This design was run with modified .lib files in place of the original ASAP7 PDK's. Gate delays, capacitances and power were changed (see the excerpt below), so these are not the results of the original ASAP7. The PDK's .lef, .gds and wire RC files are unchanged.

## src/rtl/qcontrol_lanes.sv

```systemverilog
// Multi-lane barrier/payment controller: one independent Moore FSM per lane.
// Optional emergency override via QCONTROL_LANES_EMERGENCY_EN (adds EMG input).
module qcontrol_lanes #(
  parameter int unsigned N_LANES       = 2,
  parameter int unsigned PAY_TIMEOUT   = 16,
  parameter int unsigned REJECT_CYCLES = 4,
  parameter int unsigned CNT_W         = 8
) (
  input  logic                     CLK,
  input  logic                     RST,
`ifdef QCONTROL_LANES_EMERGENCY_EN
  input  logic                     EMG,
`endif
  input  logic [N_LANES-1:0]       DCE,
  input  logic [N_LANES-1:0]       POK,
  input  logic [N_LANES-1:0]       PNOK,
  input  logic [N_LANES-1:0]       DCS,
  output logic [N_LANES-1:0]       Me,
  output logic [N_LANES-1:0]       Ms,
  output logic [N_LANES-1:0]       Lok,
  output logic [N_LANES-1:0]       Lnok,
  output logic [N_LANES*CNT_W-1:0] PassCnt
);

  localparam int unsigned MaxT = (PAY_TIMEOUT > REJECT_CYCLES) ? PAY_TIMEOUT : REJECT_CYCLES;
  localparam int unsigned TW   = $clog2(MaxT + 1);
  localparam logic [TW-1:0] PayLast = TW'(PAY_TIMEOUT - 1);
  localparam logic [TW-1:0] RejLast = TW'(REJECT_CYCLES - 1);

`ifdef QCONTROL_LANES_EMERGENCY_EN
  typedef enum logic [2:0] {
    StIdle, StWaitPay, StPassIn, StPassOut, StReject, StEmergency
  } state_e;
`else
  typedef enum logic [2:0] {
    StIdle, StWaitPay, StPassIn, StPassOut, StReject
  } state_e;
`endif

  for (genvar i = 0; i < N_LANES; i++) begin : g_lane
    state_e            state_q, state_d;
    logic [TW-1:0]     timer_q, timer_d;
    logic [CNT_W-1:0]  cnt_q, cnt_d;
    logic              dce_q;
    logic              dce_rise;

    assign dce_rise = DCE[i] & ~dce_q;

    always_comb begin
      state_d = state_q;
      timer_d = '0;
      cnt_d   = cnt_q;
      case (state_q)
        StIdle: begin
          if (dce_rise) state_d = StWaitPay;
        end
        StWaitPay: begin
          // Refusal wins over acceptance when the terminal reports both.
          if (PNOK[i]) begin
            state_d = StReject;
          end else if (POK[i]) begin
            state_d = StPassIn;
          end else if (timer_q == PayLast) begin
            state_d = StReject;
          end else begin
            timer_d = timer_q + TW'(1);
          end
        end
        StPassIn: begin
          if (DCS[i]) state_d = StPassOut;
        end
        StPassOut: begin
          if (!DCS[i]) begin
            state_d = StIdle;
            cnt_d   = cnt_q + CNT_W'(1);
          end
        end
        StReject: begin
          if (timer_q == RejLast) state_d = StIdle;
          else                    timer_d = timer_q + TW'(1);
        end
`ifdef QCONTROL_LANES_EMERGENCY_EN
        StEmergency: begin
          state_d = StIdle;
          timer_d = timer_q;
        end
`endif
        default: state_d = StIdle;
      endcase
`ifdef QCONTROL_LANES_EMERGENCY_EN
      if (EMG) begin
        state_d = StEmergency;
        timer_d = timer_q;
        cnt_d   = cnt_q;
      end
`endif
    end

    // dce_q tracks DCE in every state, so leaving emergency sees the parked level.
    always_ff @(posedge CLK or negedge RST) begin
      if (!RST) begin
        state_q <= StIdle;
        timer_q <= '0;
        cnt_q   <= '0;
        dce_q   <= 1'b0;
      end else begin
        state_q <= state_d;
        timer_q <= timer_d;
        cnt_q   <= cnt_d;
        dce_q   <= DCE[i];
      end
    end

`ifdef QCONTROL_LANES_EMERGENCY_EN
    assign Me[i] = (state_q == StPassIn)  || (state_q == StEmergency);
    assign Ms[i] = (state_q == StPassOut) || (state_q == StEmergency);
`else
    assign Me[i] = (state_q == StPassIn);
    assign Ms[i] = (state_q == StPassOut);
`endif
    assign Lok[i]  = (state_q == StPassIn) || (state_q == StPassOut);
    assign Lnok[i] = (state_q == StReject);
    assign PassCnt[i*CNT_W +: CNT_W] = cnt_q;
  end

endmodule

```

## config.mk

```make
export PLATFORM = asap7
export DESIGN_NAME = qcontrol_lanes
export DESIGN_NICKNAME = d
export VERILOG_FILES = /design/src/rtl/qcontrol_lanes.sv
export SDC_FILE = /design/constraint.sdc
export NUM_CORES = 1
export LEC_CHECK = 0
export ABC_CLOCK_PERIOD_IN_PS = 265
export BC_NLDM_LIB_FILES = /design/modified/asap7sc7p5t_AO_RVT_FF_nldm_211120.lib /design/modified/asap7sc7p5t_INVBUF_RVT_FF_nldm_220122.lib /design/modified/asap7sc7p5t_OA_RVT_FF_nldm_211120.lib /design/modified/asap7sc7p5t_SIMPLE_RVT_FF_nldm_211120.lib /design/modified/asap7sc7p5t_SEQ_RVT_FF_nldm_220123.lib
export BUFFER_PORTS_ARGS = -buffer_cell BUFx4_ASAP7_75t_R
export CAP_MARGIN = 20
export CORE_MARGIN = 2
export CORE_UTILIZATION = 30
export CORNER = BC
export DETAILED_ROUTE_END_ITERATION = 7
export GPL_ROUTABILITY_DRIVEN = 0
export SYNTH_ARGS = -nofsm -noshare
export SYNTH_HDL_FRONTEND = slang
export SYNTH_SLANG_ARGS = --single-unit
```

## constraint.sdc

```tcl
# times in ps, capacitances in fF
create_clock -name CLK -period 265 [get_ports CLK]
set_clock_uncertainty 10 [all_clocks]
set_input_delay 39.75 -clock CLK [delete_from_list [all_inputs] [get_ports CLK]]
set_output_delay 39.75 -clock CLK [all_outputs]
set_load 2 [all_outputs]
```

## asap7_excerpts/config.mk

```make
# Some lines of asap7/config.mk
# The design's config.mk overrides what is set with ?=.
export DONT_USE_CELLS          = *x1p*_ASAP7* *xp*_ASAP7*
export DONT_USE_CELLS          += SDF* ICG*
export MIN_ROUTING_LAYER       ?= M2
export MIN_CLK_ROUTING_LAYER   ?= M4
export MAX_ROUTING_LAYER       ?= M7
```

## asap7_excerpts/tech.lef

```lef
# Some lines of asap7/lef/asap7_tech_1x_201209.lef
LAYER M1
  TYPE ROUTING ;
  DIRECTION VERTICAL ;
  PITCH 0.036 ;
  WIDTH 0.018 ;
END M1
LAYER M2
  TYPE ROUTING ;
  DIRECTION HORIZONTAL ;
  WIDTH 0.018 ;
  PITCH 0.045 0.036 ;
END M2
LAYER M3
  TYPE ROUTING ;
  DIRECTION VERTICAL ;
  PITCH 0.036 ;
  WIDTH 0.018 ;
END M3
LAYER M4
  TYPE ROUTING ;
  DIRECTION HORIZONTAL ;
  PITCH 0.048 ;
  WIDTH 0.024 ;
END M4
LAYER M5
  TYPE ROUTING ;
  DIRECTION VERTICAL ;
  PITCH 0.048 ;
  WIDTH 0.024 ;
END M5
LAYER M6
  TYPE ROUTING ;
  DIRECTION HORIZONTAL ;
  PITCH 0.064 ;
  WIDTH 0.032 ;
END M6
LAYER M7
  TYPE ROUTING ;
  DIRECTION VERTICAL ;
  PITCH 0.064 ;
  WIDTH 0.032 ;
  TYPE ROUTING ;
  DIRECTION VERTICAL ;
END M7
# Some lines of asap7/lef/asap7sc7p5t_28_R_1x_220121a.lef
SITE asap7sc7p5t
  CLASS CORE ;
  SIZE 0.054 BY 0.270 ;
END asap7sc7p5t
```

## asap7_excerpts/setRC.tcl

```tcl
# Some lines of asap7/setRC.tcl
# kohm/um and fF/um, for estimates until the routed wires are extracted.
set_layer_rc -layer M2 -resistance 4.62311E-02 -capacitance 1.84542E-01
set_layer_rc -layer M3 -resistance 3.63251E-02 -capacitance 1.53955E-01
set_layer_rc -layer M4 -resistance 2.03083E-02 -capacitance 1.89434E-01
set_layer_rc -layer M5 -resistance 1.93005E-02 -capacitance 1.71593E-01
set_layer_rc -layer M6 -resistance 1.18619E-02 -capacitance 1.76146E-01
set_layer_rc -layer M7 -resistance 1.25311E-02 -capacitance 1.47030E-01
set_wire_rc -signal -resistance 3.23151E-02 -capacitance 1.73323E-01
set_wire_rc -clock -resistance 5.13971E-02 -capacitance 1.44549E-01
```

## asap7_excerpts/modified/cells.lib

```liberty
/* modified .lib: these are not the original PDK's values */
/* An excerpt, not the whole library; the values are the modified ones that the flow read. Cells:
   for some kinds of gate, the type with the most instances after synthesis of run 1. Some cells of
   the worst setup path after layout of run 1 are included. Delay tables are given for some arcs of
   that path, cut to the rows and columns near its slews and loads. Further tables are examples,
   with their first few index points only. Units and nominal conditions, the same in each file, are
   given once. Other cells, attributes and tables are omitted. */
/* /design/modified/asap7sc7p5t_AO_RVT_FF_nldm_211120.lib (modified) */
library (asap7sc7p5t_AO_RVT_FF_nldm_211120) {
  delay_model : table_lookup;
  capacitive_load_unit (1,ff);
  leakage_power_unit : "1pW";
  time_unit : "1ps";
  voltage_unit : "1V";
  nom_voltage : 0.77;
  lu_table_template (delay_template_7x7_x1) {
    variable_1 : input_net_transition;
    variable_2 : total_output_net_capacitance;
  }
  cell (AO21x1_ASAP7_75t_R) {
    area : 0.08748;
    leakage_power () {
      value : 78.7345;
    }
    pin (Y) {
      direction : output;
      function : "(A1 * A2) + (B)";
      max_capacitance : 46.08;
      timing () {
        related_pin : "A1";
        timing_sense : positive_unate;
        timing_type : combinational;
        cell_rise (delay_template_7x7_x1) {
          index_1 ("5, 10, 20");
          index_2 ("0.72, 1.44, 2.88");
          values ( \
            "10.4597, 12.3893, 15.8454", \
            "11.2044, 13.1372, 16.5888", \
            "12.4375, 14.4056, 17.8939" \
          );
        }
      }
    }
    pin (A1) {
      direction : input;
      capacitance : 0.713009;
    }
    pin (A2) {
      direction : input;
      capacitance : 0.729299;
    }
    pin (B) {
      direction : input;
      capacitance : 0.729632;
    }
  }
}
/* /design/modified/asap7sc7p5t_INVBUF_RVT_FF_nldm_220122.lib (modified) */
library (asap7sc7p5t_INVBUF_RVT_FF_nldm_211120) {
  lu_table_template (delay_template_7x7_x1) {
    variable_1 : input_net_transition;
    variable_2 : total_output_net_capacitance;
  }
  power_lut_template (power_template_7x7_x1) {
    variable_1 : input_transition_time;
    variable_2 : total_output_net_capacitance;
  }
  cell (BUFx4_ASAP7_75t_R) {
    area : 0.10206;
    pin (Y) {
      direction : output;
      function : "A";
      max_capacitance : 184.32;
      timing () {
        related_pin : "A";
        timing_sense : positive_unate;
        timing_type : combinational;
        cell_rise (delay_template_7x7_x1) {
          index_1 ("5, 10, 20, 40");
          index_2 ("2.88, 5.76");
          values ( \
            "13.9946, 16.0751", \
            "15.2045, 17.3348", \
            "17.6353, 19.6985", \
            "21.6749, 23.7713" \
          );
        }
      }
    }
    pin (A) {
      direction : input;
      capacitance : 0.552868;
    }
  }
  cell (BUFx6f_ASAP7_75t_R) {
    area : 0.1458;
    leakage_power () {
      value : 273.977;
    }
    pin (Y) {
      direction : output;
      function : "A";
      max_capacitance : 184.32;
    }
    pin (A) {
      direction : input;
      capacitance : 1.2665;
    }
  }
  cell (INVx1_ASAP7_75t_R) {
    area : 0.04374;
    leakage_power () {
      value : 30.0069;
    }
    pin (Y) {
      direction : output;
      function : "!A";
      max_capacitance : 46.08;
      timing () {
        related_pin : "A";
        timing_sense : negative_unate;
        timing_type : combinational;
        cell_rise (delay_template_7x7_x1) {
          index_1 ("20, 40");
          index_2 ("2.88, 5.76, 11.52");
          values ( \
            "13.8239, 20.363, 33.2921", \
            "18.439, 26.3234, 39.4574" \
          );
        }
      }
      internal_power () {
        related_pin : "A";
        rise_power (power_template_7x7_x1) {
          index_1 ("5, 10");
          index_2 ("0.72, 1.44, 2.88");
          values ( \
            "0.23261, 0.239567, 0.245275", \
            "0.223963, 0.22815, 0.232388" \
          );
        }
      }
    }
    pin (A) {
      direction : input;
      capacitance : 0.74525;
    }
  }
}
/* /design/modified/asap7sc7p5t_OA_RVT_FF_nldm_211120.lib (modified) */
library (asap7sc7p5t_OA_RVT_FF_nldm_211120) {
  lu_table_template (delay_template_7x7_x1) {
    variable_1 : input_net_transition;
    variable_2 : total_output_net_capacitance;
  }
  cell (OAI21x1_ASAP7_75t_R) {
    area : 0.11664;
    leakage_power () {
      value : 148.351;
    }
    pin (Y) {
      direction : output;
      function : "(!A1 * !A2) + (!B)";
      max_capacitance : 46.08;
      timing () {
        related_pin : "A1";
        timing_sense : negative_unate;
        timing_type : combinational;
        cell_rise (delay_template_7x7_x1) {
          index_1 ("5, 10");
          index_2 ("0.72, 1.44, 2.88");
          values ( \
            "4.87942, 6.10563, 8.47808", \
            "5.84289, 7.04986, 9.42957" \
          );
        }
      }
    }
    pin (A1) {
      direction : input;
      capacitance : 1.52423;
    }
    pin (A2) {
      direction : input;
      capacitance : 1.32707;
    }
    pin (B) {
      direction : input;
      capacitance : 1.69603;
    }
  }
}
/* /design/modified/asap7sc7p5t_SIMPLE_RVT_FF_nldm_211120.lib (modified) */
library (asap7sc7p5t_SIMPLE_RVT_FF_nldm_250407) {
  lu_table_template (delay_template_7x7) {
    variable_1 : input_net_transition;
    variable_2 : total_output_net_capacitance;
  }
  power_lut_template (power_template_7x7) {
    variable_1 : input_transition_time;
    variable_2 : total_output_net_capacitance;
  }
  cell (AND2x2_ASAP7_75t_R) {
    area : 0.08748;
    cell_leakage_power : 128.859;
    leakage_power () {
      value : 128.859;
    }
    pin (Y) {
      direction : output;
      function : "(A * B)";
      max_capacitance : 92.16;
    }
    pin (A) {
      direction : input;
      capacitance : 0.588148;
    }
    pin (B) {
      direction : input;
      capacitance : 0.600091;
    }
  }
  cell (AND3x1_ASAP7_75t_R) {
    area : 0.08748;
    pin (Y) {
      direction : output;
      function : "(A * B * C)";
      max_capacitance : 46.08;
      timing () {
        related_pin : "B";
        timing_sense : positive_unate;
        timing_type : combinational;
        cell_rise (delay_template_7x7) {
          index_1 ("20, 40");
          index_2 ("0.72, 1.44, 2.88");
          values ( \
            "15.2719, 17.3087, 20.7893", \
            "17.378, 19.4699, 23.03" \
          );
        }
      }
    }
    pin (A) {
      direction : input;
      capacitance : 0.679455;
    }
    pin (B) {
      direction : input;
      capacitance : 0.636945;
    }
    pin (C) {
      direction : input;
      capacitance : 0.671234;
    }
  }
  cell (NAND2x1_ASAP7_75t_R) {
    area : 0.08748;
    cell_leakage_power : 75.9437;
    leakage_power () {
      value : 75.9437;
    }
    pin (Y) {
      direction : output;
      function : "(!A) + (!B)";
      max_capacitance : 46.08;
      timing () {
        related_pin : "A";
        timing_sense : negative_unate;
        timing_type : combinational;
        cell_rise (delay_template_7x7) {
          index_1 ("5, 10");
          index_2 ("0.72, 1.44, 2.88");
          values ( \
            "7.21209, 9.0742, 12.6938", \
            "8.7364, 10.6096, 14.2539" \
          );
        }
      }
    }
    pin (A) {
      direction : input;
      capacitance : 1.08977;
    }
    pin (B) {
      direction : input;
      capacitance : 1.09136;
    }
  }
  cell (NOR2x1_ASAP7_75t_R) {
    area : 0.08748;
    cell_leakage_power : 83.9474;
    leakage_power () {
      value : 83.9474;
    }
    pin (Y) {
      direction : output;
      function : "(!A * !B)";
      max_capacitance : 46.08;
      timing () {
        related_pin : "A";
        timing_sense : negative_unate;
        timing_type : combinational;
        cell_rise (delay_template_7x7) {
          index_1 ("5, 10, 20");
          index_2 ("0.72, 1.44, 2.88");
          values ( \
            "4.11866, 5.26536, 7.50816", \
            "4.85846, 6.04176, 8.29578", \
            "5.81156, 7.22238, 9.72696" \
          );
        }
      }
    }
    pin (A) {
      direction : input;
      capacitance : 0.980496;
    }
    pin (B) {
      direction : input;
      capacitance : 0.993771;
    }
  }
  cell (OR3x1_ASAP7_75t_R) {
    area : 0.08748;
    cell_leakage_power : 136.877;
    leakage_power () {
      value : 136.877;
    }
    pin (Y) {
      direction : output;
      function : "(A) + (B) + (C)";
      max_capacitance : 46.08;
      timing () {
        related_pin : "A";
        timing_sense : positive_unate;
        timing_type : combinational;
        cell_rise (delay_template_7x7) {
          index_1 ("5, 10");
          index_2 ("0.72, 1.44, 2.88");
          values ( \
            "5.5919, 6.75702, 8.94085", \
            "6.37963, 7.54622, 9.73426" \
          );
        }
      }
    }
    pin (A) {
      direction : input;
      capacitance : 0.640621;
    }
    pin (B) {
      direction : input;
      capacitance : 0.600923;
    }
    pin (C) {
      direction : input;
      capacitance : 0.633343;
    }
  }
  cell (TIEHIx1_ASAP7_75t_R) {
    area : 0.04374;
    cell_leakage_power : 1.33186;
    leakage_power () {
      value : 1.33186;
    }
    pin (H) {
      direction : output;
      function : "1";
    }
  }
  cell (XNOR2x2_ASAP7_75t_R) {
    area : 0.16038;
    cell_leakage_power : 183.694;
    leakage_power () {
      value : 183.694;
    }
    pin (Y) {
      direction : output;
      function : "(A * B) + (!A * !B)";
      max_capacitance : 92.16;
      timing () {
        related_pin : "A";
        timing_sense : non_unate;
        timing_type : combinational;
        cell_rise (delay_template_7x7) {
          index_1 ("5, 10");
          index_2 ("1.44, 2.88, 5.76");
          values ( \
            "11.4044, 12.6515, 14.8904", \
            "12.0399, 13.2899, 15.5266" \
          );
        }
      }
      internal_power () {
        related_pin : "B";
        rise_power (power_template_7x7) {
          index_1 ("5, 10, 20");
          index_2 ("1.44, 2.88, 5.76");
          values ( \
            "1.92189, 1.95222, 1.97796", \
            "1.90353, 1.93205, 1.95936", \
            "1.8924, 1.92149, 1.94905" \
          );
        }
      }
    }
    pin (A) {
      direction : input;
      capacitance : 1.0606;
    }
    pin (B) {
      direction : input;
      capacitance : 0.994053;
    }
  }
}
/* /design/modified/asap7sc7p5t_SEQ_RVT_FF_nldm_220123.lib (modified) */
library (asap7sc7p5t_SEQ_RVT_FF_nldm_220123) {
  lu_table_template (delay_template_7x7) {
    variable_1 : input_net_transition;
    variable_2 : total_output_net_capacitance;
  }
  power_lut_template (passive_power_template_7x1) {
    variable_1 : input_transition_time;
  }
  cell (DFFASRHQNx1_ASAP7_75t_R) {
    area : 0.37908;
    leakage_power () {
      value : 266.939;
    }
    pin (QN) {
      direction : output;
      function : "IQN";
      max_capacitance : 46.08;
      timing () {
        related_pin : "CLK";
        timing_sense : non_unate;
        timing_type : rising_edge;
        cell_fall (delay_template_7x7) {
          index_1 ("5, 10, 20");
          index_2 ("5.76, 11.52, 23.04");
          values ( \
            "32.1422, 40.9976, 56.8053", \
            "33.0172, 41.8723, 57.6663", \
            "34.6161, 43.4696, 59.2606" \
          );
        }
      }
    }
    pin (CLK) {
      direction : input;
      capacitance : 0.52831;
      internal_power () {
        when : "(!D * !RESETN * !SETN * !QN)";
        rise_power (passive_power_template_7x1) {
          index_1 ("5, 10, 20");
          values ( \
            "0.404745, 0.398889, 0.393216" \
          );
        }
      }
    }
    pin (D) {
      direction : input;
      capacitance : 0.6546;
    }
    pin (RESETN) {
      direction : input;
      capacitance : 0.843054;
    }
    pin (SETN) {
      direction : input;
      capacitance : 1.22268;
    }
    ff (IQN,IQNN) {
      clear : "!SETN";
      clocked_on : "CLK";
      next_state : "!D";
      preset : "!RESETN";
    }
  }
}
```

The following results are with the modified .lib, not the original.
==> Use of the excerpt's cells after synthesis of run 1 <==
{ "synth_cells_by_type": {"columns": ["cell_type", "n", "total_area_um2"], "rows": [
  ["DFFASRHQNx1", 34, 12.889],
  ["INVx1", 32, 1.400],
  ["XNOR2x2", 12, 1.925],
  ["AND2x2", 11, 0.962],
  ["AO21x1", 9, 0.787],
  ["AND3x1", 8, 0.700],
  ["NOR2x1", 8, 0.700],
  ["OR3x1", 8, 0.700],
  ["NAND2x1", 7, 0.612],
  ["OAI21x1", 3, 0.350],
  ["BUFx6f", 2, 0.292],
  ["TIEHIx1", 1, 0.044],
  ["types not in the excerpt (18)", 42, 5.030],
  ["all cells", 177, 26.390]
]} }

==> Worst setup path after layout of run 1, arc by arc <==
Loads are pin plus wire capacitance. Wire resistance can move a delay away from a plain table lookup.
{ "layout_launch": {"kind": "reg2out", "launch_clock_arrival_ps": 28.1} }
{ "layout_arcs": {"columns": ["cell_type", "arc", "edge_in_out", "wire_delay_in_ps", "input_transition_ps", "output_load_fF", "cell_delay_ps"], "rows": [
  ["DFFASRHQNx1", "CLK -> QN", "rise -> fall", 0.0, 17.3, 7.29, 35.9],
  ["INVx1", "A -> Y", "fall -> rise", 1.5, 29.4, 3.97, 18.5],
  ["AND3x1", "B -> Y", "rise -> rise", 0.4, 26.2, 1.37, 17.8],
  ["BUFx4", "A -> Y", "rise -> rise", 0.1, 10.5, 2.25, 14.8]
]} }
{ "layout_capture": {"t_arrival_ps": 117.4, "t_required_ps": 215.2, "setup_slack_ps": 97.9} }

The following results are with the modified .lib, not the original.
==> flow_metrics.py, run 1 <==
metrics = {
    "run_status": {
        "outcome": "finished, final reports clean",
    },
    "worst_setup_path": {
        "crit_arrival_ps": 117,
        "rr_startpoint": "g_lane[1].state_q[0]",
        "crit_path_start": "g_lane[1].state_q[0]",
        "end_kind": "primary output",
        "critPathLaunchType": "flip-flop",
        "cp.required_ps": 215,
        "critPathKind": "reg2out",
        "worst-path-max-fanout": 8,
    },
    "global_route": {
        "grt_pass1_vias": 1605,
        "grtUsageTotal_pct": 3.292,
        "grt_overflow": 0,
        "grt_max_degree": 35,
        "grt_pass1_wl_um": 770,
    },
    "pwr": {
        "p_clk_share_pct": 10.0,
        "netSwitchingFraction_pct": 32.11,
        "power.density_mw_per_mm2": 30910,
        "seqPwrFrac_pct": 38.2,
        "max-vdd-ir-drop_mv": 6.531,
        "switchingPower_mw": 0.3315,
        "p_leak_nw": 21.08,
        "internal_power_mw": 0.7009,
        "combPwrFrac_pct": 51.8,
    },
    "route": {
        "wl_um": 467,
        "ant_nets": 0,
        "wl_m4_um": 49,
        "first_pass_iters": 2,
        "viasPerCell": 5.494,
        "drt-initial-drc-count": 43,
        "wl_m2_um": 203,
        "drc": 0,
        "vias": 1736,
        "wire_per_inst_um": 1.478,
        "wl_m3_um": 205,
    },
    "logic_synthesis": {
        "postSynth.asyncResetShare_pct": 100.0,
        "synth.top_cell.area_share_pct": 48.84,
        "ys.flop_type": "DFFASRHQNx1",
        "ys_seq_area_share_pct": 48.84,
        "ys_warn_count": 1,
        "synth_cell_types": 30,
        "synth_area_per_cell_um2": 0.1491,
        "yosys-top-cells-area": "DFFASRHQNx1 (49%), XNOR2x2 (7.3%), INVx1 (5.3%)",
        "synth_cells": 177,
        "synthMostInstantiatedCell": "DFFASRHQNx1",
        "ys_seq_elements": 34,
        "synth_commonest_cells": "DFFASRHQNx1 (34), INVx1 (32), XNOR2x2 (12)",
        "synth_largest_area_cell": "DFFASRHQNx1",
        "synth_area_um2": 26.39,
    },
    "clock_tree": {
        "clock_sinks": 34,
        "clk_pin_slew_ps": 17,
        "clock_latency_ps": 29,
        "numCtsBuffers": 5,
        "htreeDepth": 2,
        "post-cts-setup-buffers": 0,
        "cts_tree": "done",
        "cts.hold.buffers_added": 0,
        "clk_path_buf_depth": 2,
        "cts-root-buf": "BUFx2",
        "cts-resized-gates": 0,
    },
    "final_layout": {
        "final_layout_size_suffix_gt1_share_pct": 33.87,
        "diodes": 0,
        "layout.nets": 258,
        "syn_to_final_growth_pct": 26.57,
    },
    "floorplan": {
        "ioPinCount": 34,
        "rows": 34,
        "die_width_um": 13.38,
        "die_h_um": 13.38,
        "core_area_um2": 85.26,
        "die_area_um2": 179.0,
        "start_util_pct": 30.95,
    },
    "sta": {
        "drv_slew": 0,
        "setup_violations": 0,
        "worst_pin_slew_ps": 73.38,
        "hold_violations": 0,
        "timing.final.ws_setup_ps": 97.89,
        "relSlewSlack_pct": 77.07,
        "fmax_ghz": 5.984,
        "rsz0062_at_grt": "no",
        "min_period_ps": 167.1,
        "timing.final.crit_share_pct": 63.06,
        "finalSetupTns_ps": 0,
    },
    "flow_run": {
        "cap_violations": 0,
    },
    "placement": {
        "dp.final_hpwl_um": 357.5,
        "post-place-ws_ps": 123.7,
        "port_buffers": 33,
    },
    "hold_path": {
        "hp-class": "in2reg",
        "hold_path.startpoint": "DCE[1]",
    },
}
-- layout by cell type (no fill, tap or decap), drive strengths merged --
cell,instances
OR4,4
OR3,9
OA211,1
AOI21,3
AND4,5
AND2,12
OR5,4
BUF,40
AND3,8
INV,36
OAI21,3
OR2,5
TIEHI,34
XOR2,4
DFFASRHQN,34
AO32,1
OAI22,1
AO31,1
OA21,2
NAND2,7
AO21,9
XNOR2,14
NOR2,8
OA31,1
AND5,1
AO211,1
-- power groups by stage --
stage	sequential, mW	combinational, mW	clock, mW
CTS	0.395	0.542	0.106
floorplan	0.381	0.421	0
global placement	0.400	0.539	0
finish	0.395	0.535	0.103
detailed placement	0.401	0.540	0
global route	0.400	0.558	0.111
-- cell families (layout without fill, tap and decap cells) --
family          count (synthesis)  count (layout)  synth area share [%]
compound gates                 23              23                 10.44
xor+xnor                       18              18                 11.05
buf+inv                        38              76                 7.293
flops                          34              34                 48.84
other cells                     1              34                0.1657
simple gates                   63              63                 22.21
-- path summary, 6_finish.rpt --
path | end | slack (ps) | cells past startpoint
max | Ms[1] | 98 | 3
min | g_lane[1].dce_q | 7 | 1
max reg2reg | g_lane[1].state_q[0] | 133 | 5
min reg2reg | g_lane[1].cnt_q[7] | 15 | 2
max in group asynchronous | g_lane[0].state_q[2] | 212 | 1
min in group asynchronous | g_lane[0].cnt_q[1] | 9 | 1
-- registers in the layout, summed over array words and instances (netlist names) --
signal and count:
g_lane.state_q 6, g_lane.timer_q 10, g_lane.cnt_q 16, g_lane.dce_q 2
-- layer usage --
layer | track usage, % | vias to the layer above | part of all wire (%)
M1 | - | 675 | -
M2 | 7.493 | 977 | 43
M3 | 5.732 | 66 | 44
M4 | 2.007 | 18 | 10
M5 | 1.016 | 0 | 1.9
M6 | 0 | 0 | 0
M7 | 0 | - | 0
-- cell type report --
cell class                      count  area, um2
Fill cell                         444      51.86
Tie cell                           34      1.487
Inverter                           36      1.633
Multi-Input combinational cell    104      11.53
Clock buffer                        7     0.5103
Tap cell                           68      1.983
Timing Repair Buffer               33      3.368
Sequential cell                    34      12.89
-- per-stage QoR --
step / hold WS [ps] / utilization (%) / instance area, um2 / power, mW / std cells
final: 6.885 / 39.18 / 33.40 / 1.032 / 316
after detailed placement: 15.32 / 38.58 / 32.89 / 0.9404 / 309
after global placement: 15.12 / 38.58 / 32.89 / 0.9396 / 309
after CTS: 5.644 / 39.18 / 33.40 / 1.043 / 316
after floorplan: 16.36 / - / 27.83 / 0.8015 / 210
after global routing: 4.583 / 39.18 / 33.40 / 1.069 / 316
-- worst max-delay path, stage by stage, from the launching register on --
cell and delay [ps]:
DFFASRHQNx1 36, INVx1 19, AND3x1 18, BUFx4 15
Power figures use the tool's default switching activity.
==> inputs of run 2 (changes only) <==
--- a/config.mk
+++ b/config.mk
@@ -5,7 +5,7 @@
 export SDC_FILE = /design/constraint.sdc
 export NUM_CORES = 1
 export LEC_CHECK = 0
-export ABC_CLOCK_PERIOD_IN_PS = 265
+export ABC_CLOCK_PERIOD_IN_PS = 160
 export BC_NLDM_LIB_FILES = /design/modified/asap7sc7p5t_AO_RVT_FF_nldm_211120.lib /design/modified/asap7sc7p5t_INVBUF_RVT_FF_nldm_220122.lib /design/modified/asap7sc7p5t_OA_RVT_FF_nldm_211120.lib /design/modified/asap7sc7p5t_SIMPLE_RVT_FF_nldm_211120.lib /design/modified/asap7sc7p5t_SEQ_RVT_FF_nldm_220123.lib
 export BUFFER_PORTS_ARGS = -buffer_cell BUFx4_ASAP7_75t_R
 export CAP_MARGIN = 20
==> constraint.sdc (replaced) <==
# times in ps, capacitances in fF
create_clock -name CLK -period 160 [get_ports CLK]
set_clock_uncertainty 10 [all_clocks]
set_input_delay 24 -clock CLK [delete_from_list [all_inputs] [get_ports CLK]]
set_output_delay 24 -clock CLK [all_outputs]
set_load 2 [all_outputs]
The following results are with the modified .lib, not the original.
==> run 2 against run 1 <==
Effect of this change: register-to-register slack worse by 100 ps; sequential power is 63% higher; first-iteration DRC count is 63% higher; design area is 1.6% higher; critical path type unchanged; critical endpoint unchanged; largest cell class unchanged; highest routed layer unchanged.
==> flow_metrics.py, run 2 (synthesized netlist as in run 1, its figures left out) <==
metrics = {
    "run_status": {
        "outcome": "finished, final reports clean",
    },
    "final_layout": {
        "top_regs": "g_lane.cnt_q (16), g_lane.timer_q (10), g_lane.state_q (6)",
        "largest_reg_flops": 16,
        "most-common-layout-cells": "DFFASRHQNx1 (34), TIEHIx1 (34), BUFx4 (33)",
        "multiInputGateArea_um2": 11.53,
        "layout.nets": 264,
        "stdcell_area_um2": 33.93,
        "final_layout_size_suffix_gt1_share_pct": 35.69,
        "fillers": 431,
        "diodes": 0,
        "top_register": "g_lane.cnt_q",
        "seq_area_um2": 12.89,
        "fin_util_pct": 39.79,
        "syn_to_final_growth_pct": 28.56,
    },
    "route": {
        "wl_m3_um": 213,
        "viasPerCell": 5.409,
        "vias": 1747,
        "wl_m4_um": 51,
        "ant_nets": 0,
        "drt-initial-drc-count": 70,
        "first_pass_iters": 2,
        "wire_per_inst_um": 1.480,
        "drc": 0,
        "wl_m2_um": 202,
        "wl_um": 478,
    },
    "floorplan": {
        "die_h_um": 13.38,
        "die_area_um2": 179.0,
        "start_util_pct": 30.95,
        "die_width_um": 13.38,
        "rows": 34,
        "ioPinCount": 34,
        "core_area_um2": 85.26,
    },
    "placement": {
        "dp.final_hpwl_um": 368.7,
        "placed_cell_area_um2": 32.98,
        "port_buffers": 33,
    },
    "worst_setup_path": {
        "critPathLaunchType": "flip-flop",
        "cp_slowest_cell": "DFFASRHQNx1",
        "worstPathCellList": "INVx1 > AND3x1 > BUFx4",
        "critical_path.max_stage_delay_ps": 36,
        "worst-path-max-fanout": 8,
        "crit_family": "flip-flops",
        "critPathKind": "reg2out",
        "crit_path_start": "g_lane[1].state_q[0]",
        "rr_startpoint": "g_lane[1].state_q[1]",
        "cp.required_ps": 126,
        "crit_arrival_ps": 118,
        "cp_num_buf_inv": 2,
        "end_kind": "primary output",
    },
    "global_route": {
        "grt_pass1_wl_um": 796,
        "grt_max_degree": 35,
        "grt_pass1_vias": 1694,
        "grtUsageTotal_pct": 3.356,
        "grt_overflow": 0,
    },
    "sta": {
        "whs_ps": 5.263,
        "timing.final.crit_share_pct": 95.27,
        "hold_violations": 0,
        "fmax_ghz": 6.560,
        "relSlewSlack_pct": 82.75,
        "worst_pin_slew_ps": 55.20,
        "rsz0062_at_grt": "no",
        "finalSetupTns_ps": 0,
        "drv_slew": 0,
        "setup_violations": 0,
        "min_period_ps": 152.4,
    },
    "pwr": {
        "power.density_mw_per_mm2": 51140,
        "finalPower_mw": 1.735,
        "p_leak_nw": 21.47,
        "max-vdd-ir-drop_mv": 12.87,
    },
    "clock_tree": {
        "clk_pin_slew_ps": 19,
        "numCtsBuffers": 5,
        "clock_latency_ps": 29,
        "htreeDepth": 2,
        "cts-root-buf": "BUFx2",
        "post-cts-setup-buffers": 0,
        "clock_sinks": 34,
        "cts_tree": "done",
        "clk_path_buf_depth": 2,
    },
    "hold_path": {
        "hold_path.startpoint": "POK[0]",
        "hp-class": "in2reg",
    },
    "flow_run": {
        "cap_violations": 0,
    },
}
-- run 2: metal layers --
layer,global-route usage (%),part of all wire [%],vias to the layer above
M1,-,-,688
M2,7.498,42,952
M3,6.067,45,87
M4,2.029,11,20
M5,0.9035,2.3,0
M6,0,0,0
M7,0,0,-
-- run 2: worst paths after layout --
path,endpoint,slack [ps],depth (start not counted)
min in group asynchronous,g_lane[0].dce_q,6,2
setup / recovery,Ms[1],8,3
setup reg to reg,g_lane[1].state_q[0],28,5
max in group asynchronous,g_lane[1].timer_q[1],120,2
hold / removal,g_lane[0].state_q[1],5,2
hold reg to reg,g_lane[1].cnt_q[7],15,2
-- run 2: what timing repair did --
| action | CTS | global route |
|---|---|---|
| resized for setup | 0 | 0 |
| hold endpoints to repair | 10 | 0 |
| setup endpoints to repair | 0 | 0 |
| hold buffers | 5 | 0 |
-- run 2: worst register-to-register path, stage by stage (launching register included) --
cell and delay (ps):
DFFASRHQNx1 35, INVx2 13, OR5x1 25, AOI21x1 14, OA31x2 14, AO31x2 14
-- run 2: report_power, final --
part	leakage, nW	switching (mW)	internal [mW]
logic	15.7	0.323	0.583
registers	5.36	0.128	0.516
clock network	0.365	0.112	0.0719
-- run 2: cell type report --
| type | instances | area share, % |
|---|---|---|
| inverter | 36 | 4.813 |
| tie | 34 | 4.383 |
| timing repair buffer | 39 | 11.26 |
| clock buffer | 7 | 1.504 |
| clock inverter | 1 | 0.2149 |
| tap | 68 | 5.844 |
| multi-input combinational | 104 | 33.99 |
| sequential | 34 | 37.99 |
-- run 2: per-stage QoR --
step                      setup slack [ps]  instances
after floorplan                      36.64        210
after global placement               32.50        310
after detailed placement             31.13        310
after CTS                            8.177        323
after global routing                 3.660        323
final                                7.566        323
==> inputs of run 3 (changes only) <==
--- a/config.mk
+++ b/config.mk
@@ -12,6 +12,7 @@
 export CORE_MARGIN = 2
 export CORE_UTILIZATION = 30
 export CORNER = BC
+export CTS_CLUSTER_SIZE = 16
 export DETAILED_ROUTE_END_ITERATION = 7
 export GPL_ROUTABILITY_DRIVEN = 0
 export SYNTH_ARGS = -nofsm -noshare
==> constraint.sdc (replaced) <==
# times in ps, capacitances in fF
create_clock -name CLK -period 160 [get_ports CLK]
set_clock_uncertainty 10 [all_clocks]
set_input_delay 8 -clock CLK [delete_from_list [all_inputs] [get_ports CLK]]
set_output_delay 8 -clock CLK [all_outputs]
set_load 2 [all_outputs]
The following results are with the modified .lib, not the original.
==> run 3 against run 2 <==
Effect of this change: combinational power rose by 1%; non-clock buffer count rose by 15; core utilization increased by 1.3 points; via count is 3.5% higher; global-route usage grew 0.10 points; setup slack better by 18 ps; highest routed layer unchanged; largest power group unchanged; worst hold slack lost 3.8 ps; register-to-register slack about the same; routed wire length increased by 1.9%; final cell count up 4.6%; clock-buffer cell count is the same.
==> flow_metrics.py, run 3 (synthesized netlist as in run 1, its figures left out) <==
metrics = {
    "run_status": {
        "outcome": "finished, final reports clean",
    },
    "clock_tree": {
        "clock_latency_ps": 29,
        "cts-resized-gates": 0,
        "clk_pin_slew_ps": 19,
        "clock_sinks": 34,
        "cts_tree": "done",
        "htreeDepth": 2,
        "numCtsBuffers": 5,
        "clk_path_buf_depth": 2,
        "cts-root-buf": "BUFx2",
    },
    "floorplan": {
        "die_width_um": 13.38,
        "die_area_um2": 179.0,
        "core_area_um2": 85.26,
        "start_util_pct": 30.95,
        "die_h_um": 13.38,
        "ioPinCount": 34,
        "rows": 34,
    },
    "sta": {
        "min_period_ps": 134.4,
        "hold_violations": 0,
        "timing.final.crit_share_pct": 84.02,
        "drv_slew": 0,
        "timing.final.ws_setup_ps": 25.57,
        "relSlewSlack_pct": 66.65,
        "setup_violations": 0,
        "finalSetupTns_ps": 0,
        "worst_pin_slew_ps": 106.7,
        "fmax_ghz": 7.439,
        "rsz0062_at_grt": "no",
    },
    "route": {
        "first_pass_iters": 2,
        "wl_m2_um": 207,
        "wl_m4_um": 47,
        "wl_um": 487,
        "drc": 0,
        "viasPerCell": 5.352,
        "drt-initial-drc-count": 79,
        "ant_nets": 0,
        "vias": 1809,
        "wl_m3_um": 221,
        "wire_per_inst_um": 1.441,
    },
    "pwr": {
        "power.density_mw_per_mm2": 49920,
        "finalPower_mw": 1.748,
        "max-vdd-ir-drop_mv": 10.98,
        "p_leak_nw": 22.23,
    },
    "final_layout": {
        "diodes": 0,
        "layout.nets": 279,
        "top_register": "g_lane.cnt_q",
        "syn_to_final_growth_pct": 32.71,
        "most-common-layout-cells": "DFFASRHQNx1 (34), TIEHIx1 (34), BUFx4 (33)",
        "instances_no_fill": 338,
        "top_regs": "g_lane.cnt_q (16), g_lane.timer_q (10), g_lane.state_q (6)",
        "fin_util_pct": 41.07,
        "final_layout_size_suffix_gt1_share_pct": 39.26,
        "largest_reg_flops": 16,
    },
    "worst_setup_path": {
        "critPathLaunchType": "flip-flop",
        "cp_slowest_cell": "DFFASRHQNx1",
        "worst-path-max-fanout": 8,
        "critPathKind": "reg2out",
        "critical_path.max_stage_delay_ps": 37,
        "cp.required_ps": 142,
        "worstPathCellList": "INVx1 > AND3x1 > BUFx4",
        "end_kind": "primary output",
        "crit_arrival_ps": 116,
    },
    "global_route": {
        "grt_max_degree": 35,
        "grtUsageTotal_pct": 3.461,
        "grt_overflow": 0,
        "grt_pass1_vias": 1744,
        "grt_pass1_wl_um": 825,
    },
    "placement": {
        "post-place-ws_ps": 30.42,
        "port_buffers": 33,
        "dp.final_hpwl_um": 363.4,
        "dpl.cell_count": 310,
    },
    "hold_path": {
        "hp-class": "in2reg",
    },
    "flow_run": {
        "cap_violations": 0,
    },
}
==> run 3: changes by cell type in the layout (fill, tap and decap cells not counted) <==
cell   change
BUFx2     +15
==> run 3: stage by stage <==
stage	hold WS, ps	cell area (um2)
2_1_floorplan	-11.64	27.83
3_3_place_gp	5.537	32.98
3_5_place_dp	5.393	32.98
4_1_cts	0.6490	35.02
5_1_grt	0.1391	35.02
6_report	1.494	35.02
==> run 3: routing by layer <==
layer  track usage, %  share of wire, %
M2              7.863                43
M3              6.385                45
M4              1.742               9.7
M5             0.9713               1.8
M6                  0                 0
M7                  0                 0
==> run 3: final timing paths <==
path,from,slack (ps),depth (start not counted),endpoint
max in group asynchronous,RST,105,3,g_lane[1].cnt_q[5]
setup reg to reg,g_lane[1].state_q[0],28,5,g_lane[1].state_q[0]
min in group asynchronous,RST,6,3,g_lane[0].cnt_q[1]
hold reg to reg,g_lane[1].cnt_q[7],15,2,g_lane[1].cnt_q[7]
hold / removal,DCE[1],1,4,g_lane[1].dce_q
setup / recovery,g_lane[1].state_q[0],26,3,Ms[1]
==> run 3: repair_timing <==
item / 4_1_cts / 5_1_grt
endpoints found under the hold margin: 47 / 0
setup buffers: 0 / 0
hold buffers: 20 / 0
==> run 3: worst max-delay path, delay by kind of cell (launching register included) <==
family | cells | cell delay (ps)
buffers and inverters | 2 | 33
flip-flops | 1 | 36
AND/OR/NAND/NOR | 1 | 17
==> run 3: where the power goes <==
group	internal [mW]	switching, mW
clock network	0.0719	0.112
registers	0.516	0.130
logic	0.594	0.324
total	1.18	0.565
==> run 3: layout make-up <==
| class | instances | area (um2) |
|---|---|---|
| fill | 442 | 50.24 |
| multi-input combinational | 104 | 11.53 |
| clock inverter | 1 | 0.07290 |
| tie | 34 | 1.487 |
| inverter | 36 | 1.633 |
| timing repair buffer | 54 | 4.913 |
| tap | 68 | 1.983 |
| clock buffer | 7 | 0.5103 |
| sequential | 34 | 12.89 |
